Note: the PDK is modified. The flow below ran on ASAP7 with modified .lib files, in which the cells' delays, pin capacitances and power were randomly rescaled. The results are therefore not those of the original ASAP7. The other PDK files (.lef, .gds, wire RC) are unchanged.

### src/rtl/instr_fetch_if.sv
// Fetch-side bus bundle: instruction-memory request/response channel,
// decode-side instruction handshake and the execute-side redirect.
interface instr_fetch_if #(
  parameter int PC_W = 8
);
  logic            imem_req_valid;
  logic            imem_req_ready;
  logic [PC_W-1:0] imem_addr;
  logic            imem_rsp_valid;
  logic [15:0]     imem_rdata;
  logic            inst_valid;
  logic            inst_ready;
  logic [15:0]     inst_word;
  logic [3:0]      inst_opcode;
  logic [PC_W-1:0] inst_pc;
  logic            redir_valid;
  logic [PC_W-1:0] redir_target;
  logic            busy;

  modport master (
    output imem_req_valid, imem_addr, inst_valid, inst_word, inst_opcode, inst_pc, busy,
    input  imem_req_ready, imem_rsp_valid, imem_rdata, inst_ready, redir_valid, redir_target
  );

  modport slave (
    input  imem_req_valid, imem_addr, inst_valid, inst_word, inst_opcode, inst_pc, busy,
    output imem_req_ready, imem_rsp_valid, imem_rdata, inst_ready, redir_valid, redir_target
  );
endinterface

### src/rtl/instr_fetch_unit.sv
// Instruction fetch/issue engine: one outstanding imem read, a single output
// register toward decode, and redirect with squash of the in-flight read.
//
// state   | meaning
// --------+-----------------------------------------------------------
// S_FETCH | no read outstanding; request pc when output slot is free
// S_WAIT  | one read outstanding at req_pc; squash drops its data
module instr_fetch_unit #(
  parameter int              PC_W     = 8,
  parameter logic [PC_W-1:0] RESET_PC = '0
) (
  input  logic           clk,
  input  logic           rst,
  instr_fetch_if.master  bus
);

  typedef enum logic {S_FETCH = 1'b0, S_WAIT = 1'b1} state_t;

  state_t          state_q, state_d;
  logic [PC_W-1:0] pc_q, pc_d;
  logic [PC_W-1:0] req_pc_q, req_pc_d;
  logic [PC_W-1:0] inst_pc_q, inst_pc_d;
  logic [15:0]     inst_word_q, inst_word_d;
  logic            inst_valid_q, inst_valid_d;
  logic            squash_q, squash_d;
  logic            req_valid;
  logic            accept;

  // Issue only when the output slot will be free at the response edge.
  assign req_valid = !rst && (state_q == S_FETCH) && (!inst_valid_q || bus.inst_ready);
  assign accept    = req_valid && bus.imem_req_ready;

  assign bus.imem_req_valid = req_valid;
  assign bus.imem_addr      = pc_q;
  assign bus.inst_valid     = inst_valid_q;
  assign bus.inst_word      = inst_word_q;
  assign bus.inst_opcode    = inst_word_q[15:12];
  assign bus.inst_pc        = inst_pc_q;
  assign bus.busy           = (state_q == S_WAIT);

  always_comb begin
    state_d      = state_q;
    pc_d         = pc_q;
    req_pc_d     = req_pc_q;
    inst_pc_d    = inst_pc_q;
    inst_word_d  = inst_word_q;
    inst_valid_d = inst_valid_q;
    squash_d     = squash_q;

    if (inst_valid_q && bus.inst_ready) begin
      inst_valid_d = 1'b0;
    end

    case (state_q)
      S_FETCH: begin
        if (accept) begin
          req_pc_d = pc_q;
          state_d  = S_WAIT;
          if (bus.redir_valid) begin
            squash_d = 1'b1;
          end
        end
      end
      S_WAIT: begin
        if (bus.imem_rsp_valid) begin
          state_d = S_FETCH;
          if (squash_q || bus.redir_valid) begin
            squash_d = 1'b0;
          end else begin
            inst_word_d  = bus.imem_rdata;
            inst_pc_d    = req_pc_q;
            inst_valid_d = 1'b1;
            pc_d         = req_pc_q + PC_W'(1);
          end
        end else if (bus.redir_valid) begin
          squash_d = 1'b1;
        end
      end
      default: state_d = S_FETCH;
    endcase

    // A redirect kills the presented word even if decode takes it this cycle.
    if (bus.redir_valid) begin
      pc_d         = bus.redir_target;
      inst_valid_d = 1'b0;
    end
  end

  always_ff @(posedge clk) begin
    if (rst) begin
      state_q      <= S_FETCH;
      pc_q         <= RESET_PC;
      req_pc_q     <= '0;
      inst_pc_q    <= '0;
      inst_word_q  <= '0;
      inst_valid_q <= 1'b0;
      squash_q     <= 1'b0;
    end else begin
      state_q      <= state_d;
      pc_q         <= pc_d;
      req_pc_q     <= req_pc_d;
      inst_pc_q    <= inst_pc_d;
      inst_word_q  <= inst_word_d;
      inst_valid_q <= inst_valid_d;
      squash_q     <= squash_d;
    end
  end

endmodule

### src/flat_wrapper.sv
// flat-port wrapper written by rule: the top's interface ports become plain ports
module instr_fetch_unit_flat 
#(
  parameter int              PC_W     = 8,
  parameter logic [PC_W-1:0] RESET_PC = '0
)
  (clk, rst, bus_imem_req_valid, bus_imem_addr, bus_inst_valid, bus_inst_word, bus_inst_opcode, bus_inst_pc, bus_busy, bus_imem_req_ready, bus_imem_rsp_valid, bus_imem_rdata, bus_inst_ready, bus_redir_valid, bus_redir_target);
  instr_fetch_if #(.PC_W(PC_W)) bus_i ();
  input  logic clk;
  input  logic rst;
  output wire logic [$bits(bus_i.imem_req_valid)-1:0] bus_imem_req_valid;
  output wire logic [$bits(bus_i.imem_addr)-1:0] bus_imem_addr;
  output wire logic [$bits(bus_i.inst_valid)-1:0] bus_inst_valid;
  output wire logic [$bits(bus_i.inst_word)-1:0] bus_inst_word;
  output wire logic [$bits(bus_i.inst_opcode)-1:0] bus_inst_opcode;
  output wire logic [$bits(bus_i.inst_pc)-1:0] bus_inst_pc;
  output wire logic [$bits(bus_i.busy)-1:0] bus_busy;
  input wire logic [$bits(bus_i.imem_req_ready)-1:0] bus_imem_req_ready;
  input wire logic [$bits(bus_i.imem_rsp_valid)-1:0] bus_imem_rsp_valid;
  input wire logic [$bits(bus_i.imem_rdata)-1:0] bus_imem_rdata;
  input wire logic [$bits(bus_i.inst_ready)-1:0] bus_inst_ready;
  input wire logic [$bits(bus_i.redir_valid)-1:0] bus_redir_valid;
  input wire logic [$bits(bus_i.redir_target)-1:0] bus_redir_target;
  assign bus_imem_req_valid = bus_i.imem_req_valid;
  assign bus_imem_addr = bus_i.imem_addr;
  assign bus_inst_valid = bus_i.inst_valid;
  assign bus_inst_word = bus_i.inst_word;
  assign bus_inst_opcode = bus_i.inst_opcode;
  assign bus_inst_pc = bus_i.inst_pc;
  assign bus_busy = bus_i.busy;
  assign bus_i.imem_req_ready = bus_imem_req_ready;
  assign bus_i.imem_rsp_valid = bus_imem_rsp_valid;
  assign bus_i.imem_rdata = bus_imem_rdata;
  assign bus_i.inst_ready = bus_inst_ready;
  assign bus_i.redir_valid = bus_redir_valid;
  assign bus_i.redir_target = bus_redir_target;
  instr_fetch_unit #(.PC_W(PC_W), .RESET_PC(RESET_PC)) u_core (.clk(clk), .rst(rst), .bus(bus_i));
endmodule
### config.mk
export PLATFORM = asap7
export DESIGN_NAME = instr_fetch_unit_flat
export DESIGN_NICKNAME = d
export VERILOG_FILES = /design/src/rtl/instr_fetch_if.sv /design/src/rtl/instr_fetch_unit.sv /design/src/flat_wrapper.sv
export SDC_FILE = /design/constraint.sdc
export NUM_CORES = 1
export LEC_CHECK = 0
export BUFFER_PORTS_ARGS = -buffer_cell BUFx4_ASAP7_75t_R
export CAP_MARGIN = 20
export CORE_MARGIN = 0.75
export CORE_UTILIZATION = 48
export CORNER = WC
export CTS_CLUSTER_DIAMETER = 15
export DETAILED_ROUTE_END_ITERATION = 6
export MAX_ROUTING_LAYER = M5
export PLACE_DENSITY_LB_ADDON = 0.3
export SLEW_MARGIN = 25
export SYNTH_ARGS = -nofsm -noshare
export SYNTH_HDL_FRONTEND = slang
export SYNTH_SLANG_ARGS = --single-unit
export WC_NLDM_LIB_FILES = /design/modified/asap7sc7p5t_AO_RVT_SS_nldm_211120.lib /design/modified/asap7sc7p5t_INVBUF_RVT_SS_nldm_220122.lib /design/modified/asap7sc7p5t_OA_RVT_SS_nldm_211120.lib /design/modified/asap7sc7p5t_SIMPLE_RVT_SS_nldm_211120.lib /design/modified/asap7sc7p5t_SEQ_RVT_SS_nldm_220123.lib
### constraint.sdc
# times in ps, capacitances in fF
create_clock -name clk -period 290 [get_ports clk]
set_clock_uncertainty 20 [all_clocks]
set_input_delay 58 -clock clk [delete_from_list [all_inputs] [get_ports clk]]
set_output_delay 58 -clock clk [all_outputs]
set_load 5 [all_outputs]
### asap7_excerpts/config.mk
# From asap7/config.mk (excerpt)
# A value set with ?= is a default, which the design's own settings replace.
export DONT_USE_CELLS          = *x1p*_ASAP7* *xp*_ASAP7*
export DONT_USE_CELLS          += SDF* ICG*
export IO_PLACER_H             ?= M4
export IO_PLACER_V             ?= M5
export MIN_ROUTING_LAYER       ?= M2
export MIN_CLK_ROUTING_LAYER   ?= M4
export MAX_ROUTING_LAYER       ?= M7
### asap7_excerpts/tech.lef
# From asap7/lef/asap7_tech_1x_201209.lef (excerpt)
LAYER M2
  TYPE ROUTING ;
  DIRECTION HORIZONTAL ;
  WIDTH 0.018 ;
  PITCH 0.045 0.036 ;
END M2
LAYER M3
  TYPE ROUTING ;
  DIRECTION VERTICAL ;
  PITCH 0.036 ;
  WIDTH 0.018 ;
END M3
LAYER M4
  TYPE ROUTING ;
  DIRECTION HORIZONTAL ;
  PITCH 0.048 ;
  WIDTH 0.024 ;
END M4
LAYER M5
  TYPE ROUTING ;
  DIRECTION VERTICAL ;
  PITCH 0.048 ;
  WIDTH 0.024 ;
END M5
LAYER M6
  TYPE ROUTING ;
  DIRECTION HORIZONTAL ;
  PITCH 0.064 ;
  WIDTH 0.032 ;
END M6
LAYER M7
  TYPE ROUTING ;
  DIRECTION VERTICAL ;
  PITCH 0.064 ;
  WIDTH 0.032 ;
  TYPE ROUTING ;
  DIRECTION VERTICAL ;
END M7
# From asap7/lef/asap7sc7p5t_28_R_1x_220121a.lef (excerpt)
SITE asap7sc7p5t
  CLASS CORE ;
  SIZE 0.054 BY 0.270 ;
END asap7sc7p5t
### asap7_excerpts/setRC.tcl
# From asap7/setRC.tcl (excerpt)
# Resistance in kohm and capacitance in fF, per um of wire. Final timing uses extracted values instead.
set_layer_rc -layer M2 -resistance 4.62311E-02 -capacitance 1.84542E-01
set_layer_rc -layer M3 -resistance 3.63251E-02 -capacitance 1.53955E-01
set_layer_rc -layer M4 -resistance 2.03083E-02 -capacitance 1.89434E-01
set_layer_rc -layer M5 -resistance 1.93005E-02 -capacitance 1.71593E-01
set_layer_rc -layer M6 -resistance 1.18619E-02 -capacitance 1.76146E-01
set_layer_rc -layer M7 -resistance 1.25311E-02 -capacitance 1.47030E-01
set_wire_rc -signal -resistance 3.23151E-02 -capacitance 1.73323E-01
set_wire_rc -clock -resistance 5.13971E-02 -capacitance 1.44549E-01
### asap7_excerpts/modified/cells.lib
/* Modified .lib (not the original ASAP7 values) */
/* An excerpt, not the whole library; the values are the modified ones that the flow read. Cells:
   for some kinds of gate, the type with the most total area after synthesis of the first run. Some
   cells of the worst setup path after layout of the first run are included. Some of that path's
   arcs have their delay table, with only the index points near the path's slews and loads. Where
   several tables fit an arc's edges, the slowest sets its delay; tables that set no delay on this
   path are left out. The other tables are samples, cut to their first index points. Units and
   nominal conditions, the same in each file, are given once. Other cells, attributes and tables are
   omitted. */
/* /design/modified/asap7sc7p5t_AO_RVT_SS_nldm_211120.lib (modified) */
library (asap7sc7p5t_AO_RVT_SS_nldm_211120) {
  delay_model : table_lookup;
  capacitive_load_unit (1,ff);
  leakage_power_unit : "1pW";
  time_unit : "1ps";
  voltage_unit : "1V";
  nom_voltage : 0.63;
  lu_table_template (delay_template_7x7_x1) {
    variable_1 : input_net_transition;
    variable_2 : total_output_net_capacitance;
  }
  cell (AO22x1_ASAP7_75t_R) {
    area : 0.13122;
    leakage_power () {
      value : 2416.19;
    }
    pin (Y) {
      direction : output;
      function : "(A1 * A2) + (B1 * B2)";
      max_capacitance : 46.08;
      timing () {
        related_pin : "A1";
        timing_sense : positive_unate;
        timing_type : combinational;
        cell_rise (delay_template_7x7_x1) {
          index_1 ("5, 10, 20");
          index_2 ("0.72, 1.44, 2.88");
          values ( \
            "16.5597, 19.6441, 25.0803", \
            "17.2967, 20.3807, 25.8155", \
            "18.7021, 21.7828, 27.221" \
          );
        }
      }
    }
    pin (A1) {
      direction : input;
      capacitance : 0.382157;
    }
    pin (A2) {
      direction : input;
      capacitance : 0.418747;
    }
    pin (B1) {
      direction : input;
      capacitance : 0.406791;
    }
    pin (B2) {
      direction : input;
      capacitance : 0.434919;
    }
  }
}
/* /design/modified/asap7sc7p5t_INVBUF_RVT_SS_nldm_220122.lib (modified) */
library (asap7sc7p5t_INVBUF_RVT_SS_nldm_211120) {
  lu_table_template (delay_template_7x7_x1) {
    variable_1 : input_net_transition;
    variable_2 : total_output_net_capacitance;
  }
  power_lut_template (power_template_7x7_x1) {
    variable_1 : input_transition_time;
    variable_2 : total_output_net_capacitance;
  }
  cell (BUFx2_ASAP7_75t_R) {
    area : 0.0729;
    leakage_power () {
      value : 3432.34;
    }
    pin (Y) {
      direction : output;
      function : "A";
      max_capacitance : 92.16;
      internal_power () {
        related_pin : "A";
        rise_power (power_template_7x7_x1) {
          index_1 ("5, 10, 20");
          index_2 ("1.44, 2.88");
          values ( \
            "0.191708, 0.200439", \
            "0.189057, 0.197497", \
            "0.183226, 0.190378" \
          );
        }
      }
    }
    pin (A) {
      direction : input;
      capacitance : 0.440655;
    }
  }
  cell (BUFx3_ASAP7_75t_R) {
    area : 0.08748;
    pin (Y) {
      direction : output;
      function : "A";
      max_capacitance : 92.16;
      timing () {
        related_pin : "A";
        timing_sense : positive_unate;
        timing_type : combinational;
        cell_fall (delay_template_7x7_x1) {
          index_1 ("5, 10, 20, 40, 80");
          index_2 ("1.44, 2.88");
          values ( \
            "17.6217, 20.0136", \
            "18.7667, 21.1711", \
            "21.3613, 23.7682", \
            "26.2978, 28.6863", \
            "33.8201, 36.4376" \
          );
        }
      }
    }
    pin (A) {
      direction : input;
      capacitance : 0.511305;
    }
  }
  cell (BUFx6f_ASAP7_75t_R) {
    area : 0.1458;
    pin (Y) {
      direction : output;
      function : "A";
      max_capacitance : 184.32;
      timing () {
        related_pin : "A";
        timing_sense : positive_unate;
        timing_type : combinational;
        cell_fall (delay_template_7x7_x1) {
          index_1 ("20, 40, 80");
          index_2 ("5.76, 11.52");
          values ( \
            "22.8567, 26.8651", \
            "27.7583, 31.7457", \
            "35.1339, 39.3591" \
          );
        }
      }
    }
    pin (A) {
      direction : input;
      capacitance : 0.973739;
    }
  }
  cell (INVx1_ASAP7_75t_R) {
    area : 0.04374;
    leakage_power () {
      value : 869.804;
    }
    pin (Y) {
      direction : output;
      function : "!A";
      max_capacitance : 46.08;
      timing () {
        related_pin : "A";
        timing_sense : negative_unate;
        timing_type : combinational;
        cell_rise (delay_template_7x7_x1) {
          index_1 ("5, 10");
          index_2 ("0.72, 1.44");
          values ( \
            "5.36546, 7.89658", \
            "6.32097, 8.86955" \
          );
        }
      }
    }
    pin (A) {
      direction : input;
      capacitance : 0.520889;
    }
  }
}
/* /design/modified/asap7sc7p5t_OA_RVT_SS_nldm_211120.lib (modified) */
library (asap7sc7p5t_OA_RVT_SS_nldm_211120) {
  lu_table_template (delay_template_7x7_x1) {
    variable_1 : input_net_transition;
    variable_2 : total_output_net_capacitance;
  }
  power_lut_template (power_template_7x7_x1) {
    variable_1 : input_transition_time;
    variable_2 : total_output_net_capacitance;
  }
  cell (OA211x2_ASAP7_75t_R) {
    area : 0.11664;
    leakage_power () {
      value : 2850.79;
    }
    pin (Y) {
      direction : output;
      function : "(A1 * B * C) + (A2 * B * C)";
      max_capacitance : 92.16;
      timing () {
        related_pin : "B";
        timing_sense : positive_unate;
        timing_type : combinational;
        when : "(A1 * A2 * C)";
        cell_fall (delay_template_7x7_x1) {
          index_1 ("5, 10, 20");
          index_2 ("1.44, 2.88");
          values ( \
            "31.0785, 34.7412", \
            "32.0777, 35.7506", \
            "33.9672, 37.6386" \
          );
        }
      }
      internal_power () {
        related_pin : "C";
        when : "(!A1 * A2 * B)";
        rise_power (power_template_7x7_x1) {
          index_1 ("5, 10");
          index_2 ("1.44, 2.88");
          values ( \
            "0.194675, 0.199777", \
            "0.19376, 0.198877" \
          );
        }
      }
    }
    pin (A1) {
      direction : input;
      capacitance : 0.411791;
    }
    pin (A2) {
      direction : input;
      capacitance : 0.438077;
    }
    pin (B) {
      direction : input;
      capacitance : 0.332097;
    }
    pin (C) {
      direction : input;
      capacitance : 0.341392;
    }
  }
}
/* /design/modified/asap7sc7p5t_SIMPLE_RVT_SS_nldm_211120.lib (modified) */
library (asap7sc7p5t_SIMPLE_RVT_SS_nldm_211120) {
  lu_table_template (delay_template_7x7_x1) {
    variable_1 : input_net_transition;
    variable_2 : total_output_net_capacitance;
  }
  cell (AND3x1_ASAP7_75t_R) {
    area : 0.08748;
    leakage_power () {
      value : 3362.39;
    }
    pin (Y) {
      direction : output;
      function : "(A * B * C)";
      max_capacitance : 46.08;
      timing () {
        related_pin : "A";
        timing_sense : positive_unate;
        timing_type : combinational;
        cell_rise (delay_template_7x7_x1) {
          index_1 ("5, 10");
          index_2 ("0.72, 1.44, 2.88");
          values ( \
            "26.8613, 31.7477, 40.225", \
            "27.8752, 32.7329, 41.2344" \
          );
        }
      }
    }
    pin (A) {
      direction : input;
      capacitance : 0.565128;
    }
    pin (B) {
      direction : input;
      capacitance : 0.526467;
    }
    pin (C) {
      direction : input;
      capacitance : 0.525653;
    }
  }
  cell (NAND2x1_ASAP7_75t_R) {
    area : 0.08748;
    leakage_power () {
      value : 2692.54;
    }
    pin (Y) {
      direction : output;
      function : "(!A) + (!B)";
      max_capacitance : 46.08;
      timing () {
        related_pin : "A";
        timing_sense : negative_unate;
        timing_type : combinational;
        cell_rise (delay_template_7x7_x1) {
          index_1 ("5, 10, 20");
          index_2 ("0.72, 1.44, 2.88");
          values ( \
            "8.15195, 10.7368, 15.7976", \
            "9.04738, 11.6544, 16.7363", \
            "10.974, 13.5652, 18.6472" \
          );
        }
      }
    }
    pin (A) {
      direction : input;
      capacitance : 0.841658;
    }
    pin (B) {
      direction : input;
      capacitance : 0.841244;
    }
  }
  cell (NOR2x1_ASAP7_75t_R) {
    area : 0.08748;
    leakage_power () {
      value : 2975.57;
    }
    pin (Y) {
      direction : output;
      function : "(!A * !B)";
      max_capacitance : 46.08;
      timing () {
        related_pin : "A";
        timing_sense : negative_unate;
        timing_type : combinational;
        cell_rise (delay_template_7x7_x1) {
          index_1 ("5, 10");
          index_2 ("0.72, 1.44, 2.88");
          values ( \
            "10.4585, 13.9461, 20.8451", \
            "11.6826, 15.196, 22.1234" \
          );
        }
      }
    }
    pin (A) {
      direction : input;
      capacitance : 0.808576;
    }
    pin (B) {
      direction : input;
      capacitance : 0.821862;
    }
  }
  cell (OR2x2_ASAP7_75t_R) {
    area : 0.08748;
    leakage_power () {
      value : 5062.12;
    }
    pin (Y) {
      direction : output;
      function : "(A) + (B)";
      max_capacitance : 92.16;
      timing () {
        related_pin : "B";
        timing_sense : positive_unate;
        timing_type : combinational;
        cell_fall (delay_template_7x7_x1) {
          index_1 ("20, 40");
          index_2 ("1.44, 2.88");
          values ( \
            "30.648, 34.7831", \
            "35.5786, 39.681" \
          );
        }
      }
    }
    pin (A) {
      direction : input;
      capacitance : 0.525068;
    }
    pin (B) {
      direction : input;
      capacitance : 0.540371;
    }
  }
  cell (OR4x2_ASAP7_75t_R) {
    area : 0.11664;
    pin (Y) {
      direction : output;
      function : "(A) + (B) + (C) + (D)";
      max_capacitance : 92.16;
      timing () {
        related_pin : "A";
        timing_sense : positive_unate;
        timing_type : combinational;
        cell_fall (delay_template_7x7_x1) {
          index_1 ("5, 10");
          index_2 ("2.88, 5.76");
          values ( \
            "56.3869, 65.4111", \
            "56.8238, 65.843" \
          );
        }
      }
    }
    pin (A) {
      direction : input;
      capacitance : 0.61317;
    }
    pin (B) {
      direction : input;
      capacitance : 0.563622;
    }
    pin (C) {
      direction : input;
      capacitance : 0.56099;
    }
    pin (D) {
      direction : input;
      capacitance : 0.580846;
    }
  }
  cell (XOR2x2_ASAP7_75t_R) {
    area : 0.16038;
    leakage_power () {
      value : 8722.55;
    }
    pin (Y) {
      direction : output;
      function : "(A * !B) + (!A * B)";
      max_capacitance : 92.16;
      timing () {
        related_pin : "A";
        timing_sense : positive_unate;
        timing_type : combinational;
        when : "!B";
        cell_rise (delay_template_7x7_x1) {
          index_1 ("5, 10, 20");
          index_2 ("1.44, 2.88, 5.76");
          values ( \
            "16.8462, 19.96, 25.325", \
            "17.5891, 20.6962, 26.0574", \
            "18.8687, 21.9757, 27.3282" \
          );
        }
      }
    }
    pin (A) {
      direction : input;
      capacitance : 0.694749;
    }
    pin (B) {
      direction : input;
      capacitance : 0.738948;
    }
  }
}
/* /design/modified/asap7sc7p5t_SEQ_RVT_SS_nldm_220123.lib (modified) */
library (asap7sc7p5t_SEQ_RVT_SS_nldm_220123) {
  lu_table_template (delay_template_7x7) {
    variable_1 : input_net_transition;
    variable_2 : total_output_net_capacitance;
  }
  power_lut_template (passive_power_template_7x1) {
    variable_1 : input_transition_time;
  }
  cell (DFFHQNx1_ASAP7_75t_R) {
    area : 0.2916;
    leakage_power () {
      value : 8500.25;
    }
    pin (QN) {
      direction : output;
      function : "IQN";
      max_capacitance : 46.08;
      timing () {
        related_pin : "CLK";
        timing_sense : non_unate;
        timing_type : rising_edge;
        cell_fall (delay_template_7x7) {
          index_1 ("20, 40, 80");
          index_2 ("0.72, 1.44");
          values ( \
            "69.9125, 77.7182", \
            "76.3342, 84.1361", \
            "86.3351, 94.1288" \
          );
        }
      }
    }
    pin (CLK) {
      direction : input;
      capacitance : 0.352844;
      internal_power () {
        when : "(!D * !QN)";
        fall_power (passive_power_template_7x1) {
          index_1 ("5, 10, 20");
          values ( \
            "0.496432, 0.494119, 0.489612" \
          );
        }
      }
    }
    pin (D) {
      direction : input;
      capacitance : 0.414534;
    }
    ff (IQN,IQNN) {
      clocked_on : "CLK";
      next_state : "!D";
    }
  }
}
Results with the modified .lib:
# --- Cells and area after synthesis of the first run, for the excerpt's cell types ---
synth_cell_usage:
  columns: ["lib_cell", "n", "total_area_um2"]
  rows:
  - ["DFFHQNx1", 43, 12.539]
  - ["OA211x2", 36, 4.199]
  - ["BUFx2", 37, 2.697]
  - ["BUFx6f", 16, 2.333]
  - ["NAND2x1", 21, 1.837]
  - ["INVx1", 40, 1.750]
  - ["OR2x2", 16, 1.400]
  - ["AO22x1", 5, 0.656]
  - ["NOR2x1", 7, 0.612]
  - ["AND3x1", 3, 0.262]
  - ["XOR2x2", 1, 0.160]
  - ["OR4x2", 1, 0.117]
  - ["BUFx3", 1, 0.087]
  - ["types not in the excerpt (14)", 31, 3.193]
  - ["all cells", 258, 31.843]

# --- Slew, load and delay along the final worst setup path of the first run ---
# With extracted wires. A load is pins plus wire; the timer also models wire resistance, so a delay can differ from the table's value at that load.
layout_launch:
  kind: "reg-to-reg"
  launch_clock_arrival_ps: 51.7
layout_arcs:
  columns: ["lib_cell", "pins", "edges", "input_wire_delay_ps", "input_slew_ps", "output_load_fF", "cell_delay_ps", "out_arrival_ps"]
  rows:
  - ["DFFHQNx1", "CLK->QN", "rise->fall", 0.0, 35.7, 1.29, 81.1, 132.8]
  - ["BUFx3", "A->Y", "fall->fall", 0.1, 35.5, 1.83, 25.8, 158.6]
  - ["BUFx3", "A->Y", "fall->fall", 0.2, 10.2, 0.73, 17.6, 176.4]
  - ["OR4x2", "A->Y", "fall->fall", 0.1, 7.2, 3.04, 57.0, 233.5]
  - ["BUFx6f", "A->Y", "fall->fall", 0.1, 29.1, 9.97, 27.2, 260.8]
  - ["OR2x2", "B->Y", "fall->fall", 2.4, 20.0, 0.41, 27.7, 290.9]
  - ["OA211x2", "B->Y", "fall->fall", 0.0, 9.8, 0.67, 30.1, 321.0]
layout_path_end:
  arrival_time_ps: 321.1
  required_time_ps: 319.6
  path_slack_ps: -1.5

Results with the modified .lib:
==> metrics.md, run 1 <==
| Metric | Value |
|---|---|
| Nets | `332` |
| Placed cell area | `approximately 37 sq um` |
| First-pass GRT wire length | `between 900 and 1000 um` |
| Worst skew pair latency | `52 ps` |
| Total CTS buffers | `5` |
| Die Span Y | `just under 10 um` |
| Critical path launch point | `u_core.bus.busy` |
| Antenna Cells | `0` |
| HP Start | `rst` |
| Core Region | `between 60 and 70 sq um` |
| Worst reg2reg setup slack | `-1 ps` |
| Worst setup path end | `u_core.bus.inst_word[11]` |
| Starting Density | `approximately 50%` |
| Utilization after layout | `roughly 60%` |
| Hold violation count in the final report | `0` |
| Startpoint Class | `register` |
| Worst reg-to-reg path cell count | `6` |
| Max clock buf depth | `2` |
| Die ar. | `around 93 sq um` |
| FILL cells | `379` |
| Fmax | `about 3.4 GHz` |
| Crit-path max FO | `14` |
| Synthesis Warnings | `1` |
| Synth Area per Inst | `between 0.1 and 0.15 sq um` |
| Post-Syn Area | `between 30 and 40 sq um` |
| Maxcap violations | `0` |
| Worst Slack Setup Final | `-1.486 ps` |
| Root Driver | `BUFx2` |
| Critical path endpoint category | `register` |
| Pwr Density | `7753 nW/um^2` |
| Routed WL | `approximately 560 um` |
| Row cnt | `29` |
| Tmin final | `about 290 ps` |
| Drt via density | `slightly above 6` |
| Final RePlAce weighted congestion | `0.5375` |
| Vias in the first global route | `between 2000 and 2500` |
| Post-DRT Antenna Nets | `0` |
| M4 WL post-DR | `between 40 and 50 um` |
| CP Data Required Time | `320 ps` |
| Final Cycle Share | `100.5%` |
| M3 routed WL | `approximately 260 um` |
| CTS tree | `done` |
| Critical R2R Capture | `u_core.bus.inst_word[11]` |
| Post-Syn Instances | `~260` |
| VDD IR max | `approximately 2000 uV` |
| First DRT Iteration DRCs | `between 50 and 60` |
| Final setup viols | `2` |
| Worst EP arrival | `roughly 320 ps` |
| Share of cells above drive strength 1 | `54.79%` |
| Width of the die | `roughly 9.6 um` |
| Final slew viol count | `0` |
| HP Class | `in2reg` |
| Status | `finished, violations left` |
| Pre-CTS setup slack | `between 15 and 20 ps` |
| Input/output buffers | `68` |
| Top Ports | `69` |
| Mean routed wirelength per cell | `1.554 um` |
| Post-DP HPWL | `413.7 um` |
| Largest net degree at the start of global routing | `43` |
| Max transition margin | `~80%` |
| Via count | `approximately 2200` |
| Post-route cell area | `around 38 sq um` |
| Grt ovf | `0` |
| Clk slew on worst S/H paths | `approximately 36 ps` |
| Crit path kind | `reg2reg` |
| Final Non-Filler Cells | `361` |
| RSZ-0062 raised after global routing | `true` |
| Syn Nets | `about 290` |
| Count of cell types in the netlist | `27` |
| Failing checks | `negative setup slack` |
| WL M2 | `between 200 and 250 um` |
| Cells after DPL | `348` |
| Register area share after synthesis | `just under 40%` |
| Lkg Pwr | `between 1000 and 1500 nW` |
| 1st-pass router iterations | `2` |
| DR DRC count | `0` |
| Flops & latches, synth | `43` |
| Slew @ Worst Pin | `between 60 and 70 ps` |
| H-tree lvl count | `2` |
| Total GRT Usage | `between 10% and 20%` |
| Synthesis-to-finish area growth | `20.05%` |
| Num Clock Sinks | `43` |
| Max layer used | `M5` |
| R2R Path Start | `u_core.bus.busy` |
worst min path at each step:
| stage | endpoint | cells past startpoint |
|---|---|---|
| global route | u_core.bus.busy | 3 |
| finish | u_core.bus.busy | 3 |
| CTS | u_core.bus.busy | 3 |
| global placement | u_core.squash_q | 2 |
| floorplan | u_core.squash_q | 1 |
| detailed placement | u_core.squash_q | 2 |
power by group:
group	switching (mW)	internal, mW
sequential	0.00316	0.160
combinational	0.0253	0.0418
clock	0.0365	0.0281
area by class of cell:
cell class | count | area [sq um] | share of cell area, %
clock buffer | 7 | 0.5103 | 1.335
tap | 58 | 1.691 | 4.424
timing repair buffer | 91 | 9.244 | 24.18
inverter | 42 | 1.866 | 4.882
clock inverter | 1 | 0.05832 | 0.1526
sequential | 43 | 12.54 | 32.80
multi-input combinational | 119 | 12.32 | 32.23
cells in the final DEF (no fill, tap or decap), drive strengths merged, types with 3 or more instances in the layout:
| master | instances |
|---|---|
| OA211 | 36 |
| INV | 43 |
| OR4 | 3 |
| OR3 | 5 |
| AO22 | 5 |
| AND3 | 3 |
| OR2 | 17 |
| OA21 | 6 |
| AO32 | 3 |
| BUF | 98 |
| DFFHQN | 43 |
| NAND2 | 21 |
| AND4 | 3 |
| NOR2 | 7 |
| AO21 | 3 |
worst max-delay path, cell delays in order, from the launching register on:
cell and delay (ps):
DFFHQNx1 81, BUFx3 26, BUFx3 18, OR4x2 57, BUFx6f 27, OR2x2 28
OA211x2 30
per-stage QoR:
stage               hold slack (ps)  setup TNS [ps]  power (mW)
global route                  7.773          -15.43      0.3035
floorplan                     29.14               0      0.2158
global placement              53.67               0      0.2347
detailed placement            53.64               0      0.2350
finish                        8.404          -2.187      0.2964
CTS                           8.867               0      0.2971
state kept, by name, summed over array words and instances, names as in the netlist:
name / flops
u_core.bus.inst_pc: 8
u_core.bus.busy: 1
u_core.squash_q: 1
u_core.bus.inst_word: 16
u_core.bus.imem_addr: 8
u_core.bus.inst_valid: 1
u_core.req_pc_q: 8
cells by family (layout without fill, tap and decap cells):
family | count (synthesis) | in the layout | synth area share [%]
buf+inv | 96 | 141 | 21.93
compound gates | 56 | 56 | 20.56
xor+xnor | 1 | 1 | 0.5037
flops | 43 | 43 | 39.38
simple gates | 62 | 62 | 17.63
routing by layer:
metal	GRT usage, %	vias up
M6	-	0
M1	-	895
M7	-	-
M3	14.79	118
M2	17.74	1163
M5	3.507	0
M4	2.314	46
synth_stat cells:
master / n / area, sq um
OR3x1: 5 / 0.4374
AND4x1: 1 / 0.1021
BUFx3: 1 / 0.08748
AO21x1: 3 / 0.2624
OR4x1: 2 / 0.2041
AND3x1: 3 / 0.2624
OR2x4: 1 / 0.1166
AO32x1: 3 / 0.3499
AO22x1: 5 / 0.6561
BUFx2: 37 / 2.697
OA211x2: 36 / 4.199
INVx2: 2 / 0.1166
NOR2x1: 7 / 0.6124
NAND2x1: 21 / 1.837
BUFx6f: 16 / 2.333
OAI21x1: 1 / 0.1166
AOI221x1: 1 / 0.2041
AND2x2: 2 / 0.1750
OR2x2: 16 / 1.400
OA21x2: 6 / 0.6124
XOR2x2: 1 / 0.1604
OR5x1: 1 / 0.1166
AND4x2: 2 / 0.2333
INVx1: 40 / 1.750
OR4x2: 1 / 0.1166
AO221x1: 1 / 0.1458
DFFHQNx1: 43 / 12.54
repair_timing:
action | CTS | global route
endpoints found under the hold margin | 2 | 0
pin swaps | 0 | 1
resized for setup | 4 | 6
setup endpoints to repair | 1 | 16
setup buffers | 3 | 0
hold buffers | 2 | 0
Power figures use the tool's default switching activity.
==> inputs of run 2 (changes only) <==
--- a/config.mk
+++ b/config.mk
@@ -14,6 +14,7 @@
 export DETAILED_ROUTE_END_ITERATION = 6
 export MAX_ROUTING_LAYER = M5
 export PLACE_DENSITY_LB_ADDON = 0.3
+export REMOVE_ABC_BUFFERS = 1
 export SLEW_MARGIN = 25
 export SYNTH_ARGS = -nofsm -noshare
 export SYNTH_HDL_FRONTEND = slang
Results with the modified .lib:
==> metrics.md, run 2 (synthesis gave the netlist of run 1 again) <==
| Metric | Value |
|---|---|
| Tot Pwr | `0.3031 mW (+2.3%)` |
| Final Cycle Share | `99.19% (-1.3 points)` |
| Die Span Y | `9.644 um (unchanged)` |
| WHS | `7.829 ps (-0.5750 ps)` |
| Share of cells above drive strength 1 | `54.18% (-0.60 points)` |
| Crit-path max FO | `2 (-12)` |
| CTS tree | `done` |
| First DRT Iteration DRCs | `42 (-24%)` |
| Utilization after layout | `59.66% (-0.62 points)` |
| Row cnt | `29 (unchanged)` |
| Num Clock Sinks | `43 (unchanged)` |
| Cells on Worst Hold Path | `3 (unchanged)` |
| FILL cells | `358 (-5.5%)` |
| Nets | `328 (-1.2%)` |
| Routed WL | `553 um (-1.4%)` |
| Hold violation count in the final report | `0 (unchanged)` |
| Multi-input gate area | `12.32 sq um (unchanged)` |
| Mean routed wirelength per cell | `1.549 um (-0.32%)` |
| First-pass GRT wire length | `885 um (-2.7%)` |
| Sequential Area | `12.54 sq um (unchanged)` |
| Pwr Density | `8011 nW/um^2 (+3.3%)` |
| Critical path endpoint category | `primary output` |
| Clk slew on worst S/H paths | `38 ps (+3 ps)` |
| Max reg flops | `16 (unchanged)` |
| Drt via density | `6.081 (-1.2%)` |
| Synthesis-to-finish area growth | `18.82%` |
| Antenna Cells | `0 (unchanged)` |
| Maxcap violations | `0 (unchanged)` |
| Setup TNS | `0 ps (+2.187 ps)` |
| Vias in the first global route | `2003 (-7.1%)` |
| Core Region | `63.42 sq um (unchanged)` |
| Most frequent cells in the layout | `BUFx4, DFFHQNx1, INVx1, OA211x2, NAND2x1` |
| Fmax | `3.476 GHz (+1.3%)` |
| Commonest non-fill, non-tap cell in the layout | `BUFx4` |
| Total GRT Usage | `9.834% (-0.35 points)` |
| VDD IR max | `2171 uV (+6.1%)` |
| Worst reg-to-reg path cell count | `7 (+1)` |
| Post-DRT Antenna Nets | `0 (unchanged)` |
| Startpoint Class | `register` |
| Tmin final | `287.7 ps (-3.821 ps)` |
| Grt ovf | `0 (unchanged)` |
| Post-DP HPWL | `403.5 um (-2.5%)` |
| Status | `finished clean` |
| Root Driver | `BUFx2` |
| Total CTS buffers | `5 (unchanged)` |
| Die ar. | `93.01 sq um (unchanged)` |
| Final slew viol count | `0 (unchanged)` |
| Lkg Pwr | `1121 nW (-2.0%)` |
| Crit path kind | `reg2out` |
| Width of the die | `9.644 um (unchanged)` |
| Slew @ Worst Pin | `75.54 ps (+7.908 ps)` |
| RSZ-0062 raised after global routing | `true` |
| CP Data Required Time | `212 ps (-108 ps)` |
| Max clock buf depth | `2 (unchanged)` |
| Starting Density | `50.21% (unchanged)` |
| Input/output buffers | `68 (unchanged)` |
| 1st-pass router iterations | `2 (unchanged)` |
| Worst EP arrival | `210 ps (-111 ps)` |
| Via count | `2171 (-2.3%)` |
| Worst skew pair latency | `53 ps (about the same)` |
| Max transition margin | `76.39% (-2.5 points)` |
| DR DRC count | `0 (unchanged)` |
| Largest net degree at the start of global routing | `43 (unchanged)` |
| HP Class | `in2reg` |
| H-tree lvl count | `2 (unchanged)` |
| Top Ports | `69 (unchanged)` |
| Final RePlAce weighted congestion | `0.5312 (-1.2%)` |
| Final setup viols | `0 (-2)` |
## run 2: cell count changes in the layout (fill, tap and decap cells not counted), sizes merged
cell  change
INV       +1
BUF       -5
## run 2: worst max-delay path: stages (launching register included)
cell      delay, ps
DFFHQNx1         81
BUFx3            24
OA211x2          31
BUFx6f           20
## run 2: final cells by class
| cell class | instances | area share [%] |
|---|---|---|
| clock inverters | 2 | 0.3468 |
| well taps | 58 | 4.470 |
| inverters | 42 | 4.933 |
| multi-input cells | 119 | 32.56 |
| flip-flops and latches | 43 | 33.14 |
| clock buffers | 6 | 1.426 |
| repair buffers | 87 | 23.12 |
## run 2: per-stage QoR
step           cells  setup slack [ps]  instance area [sq um]
3_5_place_dp     346             18.82                  36.87
2_1_floorplan    204            -23.59                  26.73
3_3_place_gp     346             21.23                  36.87
6_report         357             2.335                  37.84
4_1_cts          357            0.4503                  37.82
5_1_grt          357            -7.408                  37.84
## run 2: power by group
group | total, mW | switching (mW) | internal (mW) | leakage (nW)
sequential | 0.164 | 0.00323 | 0.160 | 305
clock | 0.0734 | 0.0379 | 0.0354 | 16.8
combinational | 0.0659 | 0.0251 | 0.0401 | 799
## run 2: path summary, 6_finish.rpt
check	startpoint	to	slack, ps
max reg2reg	u_core.bus.busy	u_core.squash_q	13
max	u_core.bus.busy	bus_imem_req_valid	2
min reg2reg	u_core.bus.inst_word[11]	u_core.bus.inst_word[11]	61
min	rst	u_core.bus.busy	8
## run 2: layer usage
| metal | vias to the layer above | wire, um | GRT usage [%] |
|---|---|---|---|
| M5 | 0 | 24 | 2.607 |
| M6 | 0 | 0 | - |
| M2 | 1130 | 237 | 18.19 |
| M3 | 123 | 238 | 13.71 |
| M1 | 887 | - | - |
| M4 | 31 | 52 | 2.541 |
| M7 | - | 0 | - |
## run 2: repair_timing
action / CTS / global route
setup endpoints to repair: 1 / 2
endpoints found under the hold margin: 2 / 0
resized for setup: 2 / 1
pin swaps: 0 / 1
hold buffers: 2 / 0
setup buffers: 1 / 0
cloned: 0 / 0
==> inputs of run 3 (changes only) <==
--- a/config.mk
+++ b/config.mk
@@ -6,7 +6,7 @@
 export NUM_CORES = 1
 export LEC_CHECK = 0
 export BUFFER_PORTS_ARGS = -buffer_cell BUFx4_ASAP7_75t_R
-export CAP_MARGIN = 20
+export CORE_ASPECT_RATIO = 0.75
 export CORE_MARGIN = 0.75
 export CORE_UTILIZATION = 48
 export CORNER = WC
Results with the modified .lib:
==> metrics.md, run 3 (synthesis gave the netlist of run 1 again) <==
| Metric | Value |
|---|---|
| Core Region | `63.42 sq um (unchanged)` |
| Lkg Pwr | `1127 nW (+0.49%)` |
| Die ar. | `93.26 sq um (+0.27%)` |
| Maxcap violations | `0 (unchanged)` |
| Most frequent cells in the layout | `BUFx4, DFFHQNx1, INVx1, OA211x2, NAND2x1` |
| WHS | `9.708 ps (+1.879 ps)` |
| Setup TNS | `0 ps (unchanged)` |
| Total GRT Usage | `9.561% (-0.27 points)` |
| HP Class | `in2reg` |
| Fmax | `3.515 GHz (+1.1%)` |
| Worst skew pair latency | `52 ps (about the same)` |
| DR DRC count | `0 (unchanged)` |
| Crit path kind | `reg2out` |
| VDD IR max | `2596 uV (+20%)` |
| Startpoint Class | `register` |
| Max reg flops | `16 (unchanged)` |
| Starting Density | `50.21% (unchanged)` |
| RSZ-0062 raised after global routing | `true` |
| Final slew viol count | `0 (unchanged)` |
| Internal | `0.2295 mW (-2.7%)` |
| Status | `finished clean` |
| Num Clock Sinks | `43 (unchanged)` |
| Synthesis-to-finish area growth | `18.63%` |
| Final RePlAce weighted congestion | `0.5503 (+3.6%)` |
| Clock power share | `21.6% (-2.6 points)` |
| Root Driver | `BUFx2` |
| Critical path endpoint category | `primary output` |
| Pwr Density | `7794 nW/um^2 (-2.7%)` |
| CTS tree | `done` |
| Top Ports | `69 (unchanged)` |
| Drt via density | `6.113 (+0.53%)` |
| Post-DP HPWL | `401 um (-0.62%)` |
| Sequential Power Share | `55.6% (+1.6 points)` |
| Max clock buf depth | `2 (unchanged)` |
| First-pass GRT wire length | `906 um (+2.4%)` |
| 1st-pass router iterations | `3 (+1)` |
| Crit-path max FO | `2 (unchanged)` |
| Worst EP arrival | `206 ps (-3 ps)` |
| Sequential Area | `12.54 sq um (unchanged)` |
| Routed WL | `538 um (-2.7%)` |
| Mean routed wirelength per cell | `1.524 um (-1.6%)` |
| Largest net degree at the start of global routing | `43 (unchanged)` |
| Sw Share | `21.68% (-0.17 points)` |
| Nets | `332 (+1.2%)` |
| Max transition margin | `78.47% (+2.1 points)` |
| Slew @ Worst Pin | `68.89 ps (-6.651 ps)` |
| Multi-input gate area | `12.32 sq um (unchanged)` |
| H-tree lvl count | `2 (unchanged)` |
| Die Span Y | `8.553 um (-11%)` |
| Share of cells above drive strength 1 | `54.79% (+0.60 points)` |
| FILL cells | `351 (-2.0%)` |
| Final setup viols | `0 (unchanged)` |
| Antenna Cells | `0 (unchanged)` |
| Cells on Worst Hold Path | `3 (unchanged)` |
| Post-DRT Antenna Nets | `0 (unchanged)` |
| P_sw | `0.06383 mW (-3.6%)` |
| Row cnt | `25 (-14%)` |
| Worst reg-to-reg path cell count | `6 (-1)` |
| Commonest non-fill, non-tap cell in the layout | `BUFx4` |
| Via count | `2158 (-0.60%)` |
| Width of the die | `10.90 um (+13%)` |
| Vias in the first global route | `2058 (+2.7%)` |
| Total CTS buffers | `5 (unchanged)` |
| Logic pwr share | `22.8% (+1.0 points)` |
| Tmin final | `284.5 ps (-3.179 ps)` |
| First DRT Iteration DRCs | `40 (-4.8%)` |
| Clk slew on worst S/H paths | `35 ps (-3 ps)` |
| Final Cycle Share | `98.10% (-1.1 points)` |
| Grt ovf | `0 (unchanged)` |
| Hold violation count in the final report | `0 (unchanged)` |
| Input/output buffers | `68 (unchanged)` |
| CP Data Required Time | `212 ps (about the same)` |
| Utilization after layout | `59.56% (-0.092 points)` |
==> run 3: changes by cell type in the layout (fill, tap and decap cells not counted) <==
cell and delta:
BUFx3 +5, BUFx2 +2, BUFx4 +1, BUFx4f -1, BUFx6f -1, BUFx8 -1, INVx3 -1
==> run 3: path summary, 6_finish.rpt <==
path / from / to / slack [ps]
setup reg to reg: u_core.bus.busy / u_core.bus.imem_addr[2] / 15
hold / removal: rst / u_core.bus.busy / 10
hold reg to reg: u_core.bus.inst_pc[7] / u_core.bus.inst_pc[7] / 61
setup / recovery: u_core.bus.busy / bus_imem_req_valid / 6
==> run 3: layer usage <==
layer	GRT usage (%)	wire [um]
M3	13.00	226
M7	-	0
M4	3.144	46
M2	17.51	242
M5	2.455	23
M6	-	0
==> run 3: metrics by stage <==
| stage | cells | power (mW) | setup WS [ps] | cell area (sq um) |
|---|---|---|---|---|
| final | 353 | 0.2944 | 5.514 | 37.78 |
| after global routing | 353 | 0.3021 | -1.926 | 37.78 |
| after CTS | 352 | 0.2957 | 0.9526 | 37.66 |
| after detailed placement | 340 | 0.2347 | 23.93 | 36.76 |
| after global placement | 340 | 0.2344 | 24.87 | 36.76 |
| after floorplan | 204 | 0.2033 | -23.59 | 26.73 |
==> run 3: what timing repair did <==
| action | in CTS | in global routing |
|---|---|---|
| gates resized for setup | 1 | 1 |
| cloned | 0 | 0 |
| endpoints found under the hold margin | 2 | 0 |
| setup endpoints to repair | 1 | 1 |
| setup buffers | 2 | 1 |
| hold buffers | 2 | 0 |
| pin swaps | 0 | 1 |
==> run 3: power by group through the flow <==
| stage | logic (mW) | clock network (mW) | registers, mW |
|---|---|---|---|
| finish | 0.0671 | 0.0636 | 0.164 |
| global route | 0.0698 | 0.0685 | 0.164 |
| CTS | 0.0667 | 0.0653 | 0.164 |
| detailed placement | 0.0651 | 0 | 0.170 |
| global placement | 0.0649 | 0 | 0.170 |
| floorplan | 0.0324 | 0 | 0.171 |
==> run 3: area by class of cell <==
type,instances,share of cell area [%]
multi-input cells,119,32.61
flip-flops and latches,43,33.19
clock inverters,1,0.1544
inverters,42,4.940
clock buffers,7,1.351
repair buffers,91,23.89
well taps,50,3.860
==> run 3: worst max-delay path: stages (launching register included) <==
cell	delay, ps
DFFHQNx1	79
BUFx3	24
OA211x2	31
BUFx6f	20
